### src/rtl/rr_mux_sel_arbiter.sv
// rr_mux_sel_arbiter
// Round-robin requester/sequencer sitting in front of a 4:1 mux (mux4to1_ip).
// Four channels request the shared mux. The winner's index drives `sel`, is
// held for SETTLE_CYCLES so the mux output can settle, and then `mux_f` is
// captured. The captured data and its channel index are offered downstream
// through a valid/ready handshake.
//
// Optional build macro: RR_ARB_XFER_CNT_EN
//   When defined, an 8-bit wrapping counter of completed handshakes is
//   exported on port xfer_cnt.
//
// state   | meaning
// --------+-----------------------------------------------------------------
// IDLE    | no transfer in flight; arbitrate whenever any req is set
// SETTLE  | sel/grant held while the mux output settles (counter runs down)
// SAMPLE  | capture mux_f into out_data on this edge, raise out_valid
// OUTPUT  | out_valid held until out_ready; re-arbitrate on the handshake edge

module rr_mux_sel_arbiter #(
    parameter int WIDTH         = 3,
    parameter int SETTLE_CYCLES = 1
) (
    input  logic             clk,
    input  logic             rst,
    input  logic [3:0]       req,
    input  logic [WIDTH-1:0] mux_f,
    output logic [1:0]       sel,
    output logic [3:0]       grant,
    output logic [WIDTH-1:0] out_data,
    output logic [1:0]       out_ch,
    output logic             out_valid,
    input  logic             out_ready
`ifdef RR_ARB_XFER_CNT_EN
    ,
    output logic [7:0]       xfer_cnt
`endif
);

    localparam logic [1:0] IDLE   = 2'd0;
    localparam logic [1:0] SETTLE = 2'd1;
    localparam logic [1:0] SAMPLE = 2'd2;
    localparam logic [1:0] OUTPUT = 2'd3;

    localparam logic [2:0] SETTLE_LOAD = 3'(SETTLE_CYCLES - 1);

    logic [1:0] state;
    logic [1:0] last;
    logic [2:0] settle_cnt;

    logic [1:0] scan_base;
    logic [1:0] scan_idx;
    logic [1:0] pick;
    logic       found;
    logic       handshake;

    assign handshake = out_valid && out_ready;

    // Round-robin pick. On the handshake edge `last` is being overwritten
    // with out_ch, so scan from out_ch directly to arbitrate in the same edge.
    always_comb begin
        scan_base = (state == OUTPUT) ? out_ch : last;
        scan_idx  = 2'd0;
        pick      = 2'd0;
        found     = 1'b0;
        for (int k = 1; k <= 4; k++) begin
            scan_idx = scan_base + 2'(k);
            if (!found && req[scan_idx]) begin
                found = 1'b1;
                pick  = scan_idx;
            end
        end
    end

    // Sequencer FSM with grant/select, settle timer and output registers.
    always_ff @(posedge clk or posedge rst) begin
        if (rst) begin
            state      <= IDLE;
            last       <= 2'd3;
            settle_cnt <= 3'd0;
            sel        <= 2'd0;
            grant      <= 4'd0;
            out_data   <= '0;
            out_ch     <= 2'd0;
            out_valid  <= 1'b0;
        end else begin
            case (state)
                IDLE: begin
                    if (found) begin
                        sel        <= pick;
                        grant      <= 4'b0001 << pick;
                        settle_cnt <= SETTLE_LOAD;
                        state      <= SETTLE;
                    end
                end
                SETTLE: begin
                    if (settle_cnt == 3'd0) begin
                        state <= SAMPLE;
                    end else begin
                        settle_cnt <= settle_cnt - 3'd1;
                    end
                end
                SAMPLE: begin
                    out_data  <= mux_f;
                    out_ch    <= sel;
                    out_valid <= 1'b1;
                    grant     <= 4'd0;
                    state     <= OUTPUT;
                end
                OUTPUT: begin
                    if (handshake) begin
                        out_valid <= 1'b0;
                        last      <= out_ch;
                        if (found) begin
                            sel        <= pick;
                            grant      <= 4'b0001 << pick;
                            settle_cnt <= SETTLE_LOAD;
                            state      <= SETTLE;
                        end else begin
                            state <= IDLE;
                        end
                    end
                end
                default: state <= IDLE;
            endcase
        end
    end

`ifdef RR_ARB_XFER_CNT_EN
    // Completed-handshake counter, wraps naturally at 8 bits.
    always_ff @(posedge clk or posedge rst) begin
        if (rst) begin
            xfer_cnt <= 8'd0;
        end else if (handshake) begin
            xfer_cnt <= xfer_cnt + 8'd1;
        end
    end
`endif

endmodule
### config.mk
export PLATFORM = asap7
export DESIGN_NAME = rr_mux_sel_arbiter
export DESIGN_NICKNAME = d
export VERILOG_FILES = /design/src/rtl/rr_mux_sel_arbiter.sv
export SDC_FILE = /design/constraint.sdc
export NUM_CORES = 1
export LEC_CHECK = 0
export BUFFER_PORTS_ARGS = -buffer_cell BUFx3_ASAP7_75t_R
export CORE_MARGIN = 1.5
export CORE_UTILIZATION = 47
export CORNER = BC
export DETAILED_ROUTE_END_ITERATION = 10
export PLACE_DENSITY = 0.76
export SLEW_MARGIN = 25
export SYNTH_ARGS = -nofsm -noshare
export SYNTH_HDL_FRONTEND = slang
export SYNTH_SLANG_ARGS = --single-unit
### constraint.sdc
# times in ps, capacitances in fF
create_clock -name clk -period 422 [get_ports clk]
set_clock_uncertainty 15 [all_clocks]
set_input_delay 0 -clock clk [delete_from_list [all_inputs] [get_ports clk]]
set_output_delay 0 -clock clk [all_outputs]
set_load 10 [all_outputs]
* Word level (Yosys, flattened, before mapping)
Cells that the tools add are included.
Cells by class: add/sub/neg operators 4, magnitude comparators 4, eq/ne operators 7, shift operators 1, mux-type cells 34, reduce and logical (&&, ||, !) cells 19
Operators with widths (count):
- $mux 2 | 10
- $lt 2x3->1 const B | 4
- $pmux 4 s3 | 1
- $mux 1 | 10
- $mux 3 | 3
- $pmux 3 s3 | 1
- $bmux 1 s2 | 4
- $mux 4 | 2
- $ne 2x2->1 const B | 4
- $pmux 2 s4 | 1
- $reduce_and 2->1 | 4
- $reduce_and 3->1 | 2
- $reduce_bool 3->1 | 2
- $add 2x2->2 const B | 2
- $eq 2x2->1 const B | 2
- $logic_and 1x1->1 | 4
- $pmux 2 s2 | 1
- $reduce_bool 2->1 | 2
- $shl 1x2->4 const A | 1
- $logic_not 1->1 | 3
- $logic_not 3->1 | 1
- $sub 3x1->3 const B | 1
- $add 2x1->2 const B | 1
- $eq 2x1->1 const B | 1
- other kinds (2) | 2
Storage, ports and cells: register bits after elaboration 19, input port bits 10, output and inout port bits 12, word-level logic and storage cells 77

* Logic depth before layout (Yosys ltp)
Gate-level depths: netlist of the first run.
depth in word-level cells 19, depth in mapped cells 7

* Worst setup path after synthesis of the first run
Ideal clock, no wire load.
path type register to register, from register out_valid, to register sel[0], library setup time 15.2 ps, arrival time 168.8 ps, required time 391.8 ps, slack 223.0 ps, cell stages (with the launch flop) 7, buffers on the path 1, clock period less this slack 199.0 ps, cells stage by stage DFFASRHQNx1 -> INVx1 -> AND4x1 -> OA21x2 -> BUFx3 -> NOR2x1 -> AOI21x1
On the way: cells in the longest elaborated chain, start to end 3
RTL lines:
- start, declared | RTL line 31 | output logic out_valid,
- start signal, assigned | RTL line 84 | out_valid <= 1'b0;
- start signal, assigned | RTL line 105 | out_valid <= 1'b1;
- start signal, assigned | RTL line 111 | out_valid <= 1'b0;
- $logic_and 1x1->1 | RTL line 56 | assign handshake = out_valid && out_ready;
- $ne 2x2->1 (no source line)
- $reduce_and 2->1 (no source line)
- end signal, assigned | RTL line 89 | sel <= pick;
- end signal, assigned | RTL line 114 | sel <= pick;
- end, declared | RTL line 27 | output logic [1:0] sel,
Every way passes these cells. A chain may end at the register's enable or synchronous reset.

* Final worst setup path of the first run
from register state[1], to register sel[0]
On the way: cells in the longest elaborated chain, start to end 18, elaborated cells on any way between the ends 34
RTL lines:
- start, declared | RTL line 46 | logic [1:0] state;
- start signal, assigned | RTL line 77 | state <= IDLE;
- start signal, assigned | RTL line 92 | state <= SETTLE;
- start signal, assigned | RTL line 97 | state <= SAMPLE;
- $eq 2x2->1 | RTL line 61, 86
- $mux 2 | RTL line 61 | scan_base = (state == OUTPUT) ? out_ch : last;
- $add 2x1->2 | RTL line 66 | scan_idx = scan_base + 2'(k);
- $bmux 1 s2 | RTL line 67 | if (!found && req[scan_idx]) begin
- $mux 1 (implied by the code) | RTL line 67
- $mux 1 | RTL line 67
- $logic_not 1->1 | RTL line 67
- $logic_and 1x1->1 | RTL line 67
- (+2 left out)
- $logic_and 1x1->1 | RTL line 67
- $mux 1 | RTL line 67
- $logic_not 1->1 | RTL line 67
- $logic_and 1x1->1 | RTL line 67
- $mux 2 / $mux 1 (equally long branches) | RTL line 67
- $mux 2 | RTL line 88, 113
- $mux 2 | RTL line 110 | if (handshake) begin
- $pmux 2 s2 | RTL line 86 | case (state)
Parallel ways exist; a longest one is shown, timed or not. The select of a mux whose other input is x is not followed.

==> impl_metrics.py, run 1 <==
metrics = {
    "timing": {
        "fin_crit_sh_pct": 57.5,
        "setup_violations": 0,
        "hold_viol_final": 0,
        "max_freq_mhz": 4120,
        "tightest_slew_ps": 86.0,
        "fin_crit_ps": 243,
        "relSlewSlack_pct": 73.1,
        "drv_slew": 0,
        "rsz0062_at_grt": "no",
        "fin_setup_tns_ps": 0,
    },
    "clock_tree": {
        "cts_tree": "done",
        "cts_sinks": 19,
        "cts_max_path_buffers": 2,
        "postCtsSetupRepairBufs": 0,
        "htreeDepth": 1,
        "numCtsBuffers": 3,
        "clkTransAtPathRegs_ps": 25,
        "cts_root_buf": "BUFx2",
        "insertion_delay_ps": 34,
        "post_cts_resized": 0,
    },
    "power": {
        "clock_power_share_pct": 9.5,
        "p_switching_w": 0.000232,
        "p_leak_nw": 10.1,
        "p_int_w": 0.000264,
        "swShare_pct": 46.8,
        "seqPwrFrac_pct": 28.4,
        "comb_power_share_pct": 62.0,
        "power.density_nw_per_um2": 22700,
        "peakVddDrop_mv": 12.0,
    },
    "floorplan": {
        "coreArea_um2": 32.8,
        "die_area_um2": 77.8,
        "die_w_um": 8.82,
        "rows": 21,
        "die_y_um": 8.82,
        "start_util_pct": 48.6,
        "ios": 22,
    },
    "synth": {
        "async_reset_ff_share_pct": 100,
        "yosys_most_used_dff": "DFFASRHQNx1",
        "yosysTopAreaCell": "DFFASRHQNx1",
        "yosysMostFrequentCell": "INVx1",
        "ys_warn_count": 1,
        "synth-seq-area-share_pct": 45.2,
        "ys_ff_latch": 19,
        "synthesis.area_um2": 15.9,
        "netlist_top_cells_count": "INVx1 (20), DFFASRHQNx1 (19), OA21x2 (14)",
        "ys_types": 28,
        "yosysTopAreaCellShare_pct": 45.2,
        "synthTopCellsByArea": "DFFASRHQNx1 (45%), OA21x2 (9.0%), AO21x1 (6.0%), INVx1 (5.5%), NAND2x1 (4.9%)",
        "syn_area_per_cell_um2": 0.140,
        "synth_cells": 114,
    },
    "worst_setup_path": {
        "critPathArrivalTime_ps": 250,
        "cp_slowest_cell": "DFFASRHQNx1",
        "cpMostUsedCell": "BUFx2",
        "max_stage_delay_ps": 78,
        "crit_type": "register to register",
        "worst_ep_required_time_ps": 430,
        "path_max_fanout": 12,
        "reg2reg_slack_ps": 179,
        "crit_path_cell_trace": "NOR2x1 -> AO21x1 -> NAND2x1 -> BUFx2 -> AOI22x1 -> BUFx2 -> AOI21x1 -> BUFx2",
        "crit_path_end_kind": "register",
        "start_kind": "register",
    },
    "place": {
        "dp.final_hpwl_um": 234,
        "port_buffers": 21,
        "routabilityCongestion": 0.515,
    },
    "routing": {
        "drc": 0,
        "vias": 1293,
        "wire_per_inst_um": 1.41,
        "totalWireLength_um": 314,
        "dr.pass1.iters": 3,
        "antenna_left": 0,
        "drt_iter0_drc": 13,
        "vias_per_cell": 5.82,
    },
    "global_routing": {
        "grt_usage_pct": 5.34,
        "grt_max_degree": 15,
        "grt_pass1_vias": 1272,
        "overflow": 0,
        "grt_pass1_wl_um": 545,
    },
    "cells_and_area": {
        "drive_gt1_share_pct": 40.6,
        "fillers": 173,
        "fin_util_pct": 66.5,
        "fin_nets": 191,
        "antenna_cells": 0,
        "area_growth_pct": 36.9,
    },
    "min_path": {
        "hold_class": "input port to register",
    },
    "run_status": {
        "run_status": "finished clean",
    },
    "flow_run": {
        "max_cap_viol_count": 0,
    },
}
[state kept, by name, indices dropped and copies added, names as in the netlist]
name,count
out_ch,2
grant,4
settle_cnt,3
last,2
state,2
out_valid,1
sel,2
out_data,3
[worst paths after layout]
path                                    start            end  cells past startpoint
worst max-delay path                 state[1]         sel[0]                      8
worst max register to register       state[1]         sel[0]                      8
max in group asynchronous                 rst    out_data[0]                      7
worst min-delay path                   req[0]         sel[1]                      6
worst min register to register  settle_cnt[2]  settle_cnt[2]                      1
min in group asynchronous                 rst      out_ch[0]                      6
[worst max-delay path: cells and delay by family (launching register included)]
family | cells | cell delay (ps)
AO/OA/AOI/OAI | 3 | 41
flip-flops | 1 | 78
buffers and inverters | 3 | 47
AND/OR/NAND/NOR | 2 | 48
[power by group through the flow]
stage	Sequential, W	Combinational [W]	Clock, W
after detailed placement	0.000143	0.000287	0
after floorplan	0.000130	0.000256	0
after global placement	0.000142	0.000285	0
final	0.000141	0.000307	0.0000472
after CTS	0.000141	0.000308	0.0000480
after global routing	0.000144	0.000319	0.0000496
[through the flow]
stage | setup WS (ps) | std cells | hold slack (ps) | instance area [um2] | total power, W
after floorplan | 223 | 132 | -10.1 | 16.7 | 0.000386
after global placement | 198 | 191 | 0.641 | 19.4 | 0.000427
after detailed placement | 195 | 191 | 0.884 | 19.4 | 0.000430
after CTS | 181 | 222 | 0.602 | 21.8 | 0.000497
after global routing | 170 | 222 | 1.65 | 21.8 | 0.000512
final | 179 | 222 | 2.13 | 21.8 | 0.000495
[layout by cell type, fill, tap and decap left out, types with 3 or more instances in the layout]
master	n
BUFx2	30
BUFx3	21
INVx1	20
DFFASRHQNx1	19
TIEHIx1	19
OA21x2	14
AO21x1	11
NAND2x1	9
NOR2x1	5
AO32x1	5
OAI21x1	3
AOI21x1	3
[metal layers]
| metal | track usage, % | up-vias | share of wire, % | wire length [um] |
|---|---|---|---|---|
| M1 | - | 503 | - | - |
| M2 | 11.1 | 711 | 37 | 117 |
| M3 | 10.9 | 67 | 49 | 154 |
| M4 | 2.48 | 12 | 10 | 32 |
| M5 | 1.63 | 0 | 2.9 | 9 |
| M6 | 0 | 0 | 0 | 0 |
| M7 | 0 | - | 0 | 0 |
[final cells by class]
class                           count  area (um2)  area share, %
Tie cell                           19       0.831           3.81
Inverter                           21       0.933           4.28
Tap cell                           42        1.22           5.62
Clock buffer                        4       0.452           2.07
Multi-Input combinational cell     69        7.35           33.7
Timing Repair Buffer               48        3.81           17.5
Sequential cell                    19        7.20           33.0
[repair_timing]
action                     in CTS  in global routing
hold buffers                   27                  0
setup endpoints to repair       0                  0
hold endpoints to repair       33                  0
[cell families after synthesis]
| kind of cell | share of synthesized area (%) |
|---|---|
| compound gates | 32.3 |
| buf+inv | 8.33 |
| other cells | 0.275 |
| simple gates | 13.8 |
| flops | 45.2 |
(Power assumes the default switching activity.)
==> run 2, diff against run 1 <==
Settings changed: ABC_AREA from default to 1, PLACE_DENSITY 0.76 to 0.77.
Clock period 422 ps to 200 ps, I/O delays scaled along.
==> impl_metrics.py, run 2 <==
metrics = {
    "run_status": {
        "run_status": "finished with violations",
        "failed_checks": "hold timing, setup timing",
    },
    "global_routing": {
        "grt_max_degree": 20,
        "grt_pass1_wl_um": 746,
        "overflow": 0,
        "grt_pass1_vias": 1741,
        "grt_usage_pct": 5.70,
    },
    "worst_setup_path": {
        "worst_ep_required_time_ps": 206,
        "cp_num_buf_inv": 2,
        "max_stage_delay_ps": 49,
        "timing.rr.end": "grant[2]",
        "path_max_fanout": 4,
        "rr_worst_depth": 12,
        "r2r_start": "state[0]",
        "crit_type": "register to register",
        "critPathArrivalTime_ps": 280,
        "crit_path_cell_trace": "BUFx3 -> BUFx6f -> OAI21x1 -> OAI21x1 -> XNOR2x1 -> NAND2x1 -> NAND2x1 -> NOR2x1 -> NAND3x1 -> AOI21x1 -> OAI21x1 -> OAI21x1",
        "crit_path_end_kind": "register",
        "cpMostUsedCell": "OAI21x1",
        "cpLargestDelayFamily": "compound AO/OA/AOI/OAI gates",
        "start_kind": "register",
        "cp_slowest_cell": "DFFASRHQNx1",
        "reg2reg_slack_ps": -74,
    },
    "power": {
        "p_leak_nw": 18.3,
        "power.density_nw_per_um2": 44000,
        "power.total_w": 0.00136,
        "peakVddDrop_mv": 8.07,
    },
    "cells_and_area": {
        "largest_reg_flops": 4,
        "antenna_cells": 0,
        "area_growth_pct": 38.6,
        "final_common_cell": "BUFx3",
        "reg_top3": "grant x4, out_data x3, settle_cnt x3",
        "fin_cells": 329,
        "fin_util_pct": 67.0,
        "final_cell_mix": "BUFx3 (51), INVx1 (33), NOR2x1 (27), NAND2x1 (24), OAI21x1 (24)",
        "regMostFlops": "grant",
        "drive_gt1_share_pct": 33.3,
        "design_area_um2": 31.0,
        "fin_nets": 290,
    },
    "synth": {
        "yosysMostFrequentCell": "INVx1",
        "synthesis.area_um2": 22.4,
        "synth-seq-area-share_pct": 32.2,
        "ys_ff_latch": 19,
        "yosys_most_used_dff": "DFFASRHQNx1",
        "ys_types": 21,
        "synthSimpleGateAreaFrac_pct": 28.1,
        "yosysTopAreaCell": "DFFASRHQNx1",
        "synth_cells": 187,
        "async_reset_ff_share_pct": 100,
        "syn_area_per_cell_um2": 0.120,
        "yosysTopAreaCellShare_pct": 32.2,
        "synthAdderAreaFrac_pct": 0,
        "synthTopCellsByArea": "DFFASRHQNx1 (32%), OAI21x1 (13%), NOR2x1 (11%), NAND2x1 (9.8%), AOI21x1 (9.4%)",
        "netlist_top_cells_count": "INVx1 (36), NOR2x1 (27), NAND2x1 (25)",
        "synth_compound_area_share_pct": 28.3,
        "ys_warn_count": 1,
        "synth-xor-area-share_pct": 2.21,
        "synth_comb_area_leader": "compound AO/OA/AOI/OAI gates",
    },
    "routing": {
        "drc": 0,
        "wl_m4_um": 31,
        "antenna_left": 0,
        "m3_length_um": 229,
        "drt_iter0_drc": 16,
        "m2Wirelength_um": 153,
        "dr.pass1.iters": 3,
        "vias": 1798,
        "wire_per_inst_um": 1.30,
        "vias_per_cell": 5.47,
        "totalWireLength_um": 427,
    },
    "place": {
        "dp.cells": 303,
        "port_buffers": 21,
        "dp.final_hpwl_um": 337,
        "placed_cell_area_um2": 28.8,
        "post-place-ws_ps": -80.3,
        "routabilityCongestion": 0.512,
    },
    "timing": {
        "tightest_slew_ps": 122,
        "hold_viol_final": 7,
        "drv_slew": 0,
        "fin_crit_ps": 274,
        "rsz0062_at_grt": "yes",
        "layout_setup_ws_ps": -74.0,
        "setup_violations": 10,
        "fin_crit_sh_pct": 137,
        "hold_slack_ps": -1.26,
        "relSlewSlack_pct": 61.8,
        "max_freq_mhz": 3650,
    },
    "floorplan": {
        "rows": 25,
        "ios": 22,
        "die_area_um2": 98.0,
        "die_y_um": 9.90,
        "die_w_um": 9.90,
        "start_util_pct": 48.3,
        "coreArea_um2": 46.3,
    },
    "clock_tree": {
        "cts_max_path_buffers": 2,
        "htreeDepth": 1,
        "numCtsBuffers": 3,
        "insertion_delay_ps": 34,
        "cts_root_buf": "BUFx2",
        "cts_tree": "done",
        "cts_sinks": 19,
        "clkTransAtPathRegs_ps": 24,
    },
    "flow_run": {
        "max_cap_viol_count": 0,
    },
    "min_path": {
        "hold_class": "input port to async pin",
    },
}
[run 2: cell types whose count changed in the layout (fill, tap and decap cells not counted), sizes merged, moves of 11 or more]
| cell | previous run | this run |
|---|---|---|
| INV | 21 | 37 |
| BUF | 52 | 77 |
| OAI21 | 3 | 24 |
| NOR2 | 5 | 27 |
| AOI21 | 3 | 18 |
| OA21 | 14 | 3 |
| NAND2 | 9 | 29 |
[run 2: worst max path at each step]
| stage | startpoint | to | depth (start not counted) |
|---|---|---|---|
| after global placement | state[0] | grant[2] | 12 |
| after CTS | state[0] | grant[2] | 14 |
| after detailed placement | state[0] | grant[1] | 12 |
| final | state[0] | grant[2] | 12 |
| after global routing | state[0] | grant[2] | 14 |
| after floorplan | state[0] | sel[0] | 11 |
[run 2: cells by family (layout without fill, tap and decap cells)]
group	after synthesis	in the layout
xor+xnor	3	3
other cells	1	19
simple gates	66	66
flops	19	19
buf+inv	40	114
compound gates	58	58
[run 2: metal layers]
| layer | vias up | share of wire, % | global-route usage [%] |
|---|---|---|---|
| M4 | 17 | 7.3 | 2.14 |
| M7 | - | 0 | 0 |
| M6 | 0 | 0 | 0 |
| M3 | 79 | 54 | 12.2 |
| M5 | 0 | 2.8 | 1.32 |
| M1 | 749 | - | - |
| M2 | 953 | 36 | 11.8 |
[run 2: worst min-delay path: stages]
cell	delay, ps
BUFx2	11
BUFx3	11
BUFx2	12
INVx1	46
[run 2: stage by stage]
step / hold WS [ps] / setup TNS, ps
2_1_floorplan: -12.1 / -766
3_3_place_gp: -1.12 / -747
3_5_place_dp: -0.925 / -780
4_1_cts: 0.522 / -692
5_1_grt: 1.12 / -807
6_report: -1.26 / -714
[run 2: final cells by class]
| cell class | instances | area, um2 |
|---|---|---|
| Fill cell | 241 | 15.3 |
| Multi-Input combinational cell | 127 | 13.2 |
| Sequential cell | 19 | 7.20 |
| Timing Repair Buffer | 73 | 6.36 |
| Inverter | 37 | 1.69 |
| Tap cell | 50 | 1.46 |
| Tie cell | 19 | 0.831 |
| Clock buffer | 4 | 0.292 |
[run 2: what timing repair did]
item / CTS / global route
hold endpoints to repair: 30 / 0
hold buffers: 18 / 0
setup buffers: 4 / 0
resized for setup: 4 / 1
pin swaps: 28 / 10
endpoints found under the setup margin: 10 / 10
[run 2: power by group]
part | switching, W | internal [W]
registers | 0.0000401 | 0.000205
clock network | 0.0000446 | 0.0000268
logic | 0.000644 | 0.000403
==> run 3, diff against run 2 <==
Settings changed: ABC_AREA 1 to default, PLACE_DENSITY 0.77 to default, PLACE_DENSITY_LB_ADDON from default to 0.1.
==> impl_metrics.py, run 3 (same netlist as run 1, synthesis figures left out) <==
metrics = {
    "worst_setup_path": {
        "crit_path_cell_trace": "BUFx3 -> OA21x2 -> AO21x2 -> AO32x1 -> OR2x2 -> AO32x1",
        "start_kind": "register",
        "cpMostUsedCell": "AO32x1",
        "worst_ep_required_time_ps": 217,
        "cp_slowest_cell": "DFFASRHQNx1",
        "path_max_fanout": 4,
        "critPathArrivalTime_ps": 215,
        "max_stage_delay_ps": 57,
        "crit_path_end_kind": "register",
        "crit_type": "register to register",
    },
    "timing": {
        "fin_crit_sh_pct": 99.3,
        "tightest_slew_ps": 49.0,
        "setup_violations": 0,
        "rsz0062_at_grt": "yes",
        "drv_slew": 0,
        "hold_slack_ps": -0.271,
        "layout_setup_ws_ps": 1.49,
        "fin_setup_tns_ps": 0,
        "relSlewSlack_pct": 84.7,
        "hold_viol_final": 1,
        "fin_crit_ps": 199,
        "max_freq_mhz": 5040,
    },
    "global_routing": {
        "grt_max_degree": 12,
        "overflow": 0,
        "grt_usage_pct": 5.54,
        "grt_pass1_wl_um": 567,
        "use_m2_pct": 11.3,
        "globalRoutem3Util_pct": 12.1,
        "top_usage_layer": "M3",
        "grt_pass1_vias": 1290,
        "grt_util_m4_pct": 2.01,
    },
    "cells_and_area": {
        "antenna_cells": 0,
        "area_growth_pct": 46.8,
        "fin_nets": 207,
        "design_area_um2": 23.4,
        "multi_input_area_um2": 7.42,
        "fillers": 174,
        "seqCellArea_um2": 7.20,
        "final_cell_mix": "BUFx3 (34), BUFx2 (31), INVx1 (20), DFFASRHQNx1 (19), TIEHIx1 (19)",
        "drive_gt1_share_pct": 46.4,
        "final_common_cell": "BUFx3",
        "reg_top3": "grant x4, out_data x3, settle_cnt x3",
        "largest_reg_flops": 4,
        "regMostFlops": "grant",
    },
    "place": {
        "post-place-ws_ps": -3.77,
        "port_buffers": 21,
        "routabilityCongestion": 0.493,
        "dp.final_hpwl_um": 243,
        "placed_cell_area_um2": 20.0,
    },
    "clock_tree": {
        "cts_sinks": 19,
        "cts_tree": "done",
        "cts_root_buf": "BUFx2",
        "insertion_delay_ps": 34,
        "numCtsBuffers": 3,
        "cts_max_path_buffers": 2,
        "clkTransAtPathRegs_ps": 26,
        "htreeDepth": 1,
    },
    "floorplan": {
        "die_y_um": 8.82,
        "die_w_um": 8.82,
        "start_util_pct": 48.6,
        "ios": 22,
        "die_area_um2": 77.8,
        "coreArea_um2": 32.8,
        "rows": 21,
    },
    "min_path": {
        "hold_class": "input port to register",
    },
    "routing": {
        "wire_per_inst_um": 1.47,
        "antenna_left": 0,
        "totalWireLength_um": 349,
        "dr.pass1.iters": 2,
        "drt_iter0_drc": 18,
        "drc": 0,
        "vias_per_cell": 5.73,
        "vias": 1363,
    },
    "power": {
        "p_leak_nw": 11.6,
        "peakVddDrop_mv": 24.3,
        "power.density_nw_per_um2": 47500,
        "power.total_w": 0.00111,
    },
    "run_status": {
        "run_status": "finished with violations",
        "failed_checks": "hold timing",
    },
    "flow_run": {
        "max_cap_viol_count": 0,
    },
}
## run 3: cell count changes in the layout (fill, tap and decap cells not counted), sizes merged, moves of 3 or more
cell   before  now
NOR2       27    5
OAI21      24    3
NAND2      29    9
INV        37   21
AOI21      18    3
OA21        3   14
BUF        77   68
AO32        0    5
AND3        4    1
## run 3: worst max-delay path, delay by kind of cell, from the launching register on
family / cells / cell delay, ps
flops: 1 / 57
compound gates: 4 / 84
simple gates: 1 / 19
buf+inv: 1 / 20
## run 3: layout make-up
type	instances	area share (%)
Tie cell	19	3.56
Sequential cell	19	30.8
Multi-Input combinational cell	69	31.8
Tap cell	42	5.24
Timing Repair Buffer	64	22.7
Clock buffer	4	1.93
Inverter	21	3.99
## run 3: what timing repair did
item / in CTS / in global routing
setup buffers: 2 / 6
hold buffers: 28 / 0
setup endpoints to repair: 7 / 9
pin swaps: 0 / 9
resized for setup: 0 / 3
hold endpoints to repair: 33 / 0
## run 3: where the power goes
group / internal (W) / total [W] / switching (W)
registers: 0.000231 / 0.000282 / 0.0000510
clock network: 0.0000541 / 0.000100 / 0.0000463
logic: 0.000319 / 0.000729 / 0.000410
total: 0.000603 / 0.00111 / 0.000507
## run 3: path summary, 6_finish.rpt
kind / slack, ps / start / cells past startpoint / to
worst max-delay path: 1 / state[0] / 6 / grant[1]
worst min-delay path: -0.3 / req[0] / 6 / sel[0]
worst max register to register: 1 / state[0] / 6 / grant[1]
worst min register to register: 24 / settle_cnt[2] / 1 / settle_cnt[2]
max in group asynchronous: 129 / rst / 7 / last[0]
min in group asynchronous: 9 / rst / 7 / sel[1]
## run 3: through the flow
stage	utilization [%]	instances
after floorplan	-	132
after global placement	61.0	198
after detailed placement	61.0	198
after CTS	69.2	232
after global routing	71.3	238
final	71.3	238
## run 3: routing by layer
| layer | routed length, um | vias to the layer above |
|---|---|---|
| M5 | 12 | 0 |
| M6 | 0 | 0 |
| M2 | 120 | 738 |
| M1 | - | 535 |
| M4 | 32 | 16 |
| M7 | 0 | - |
| M3 | 184 | 74 |
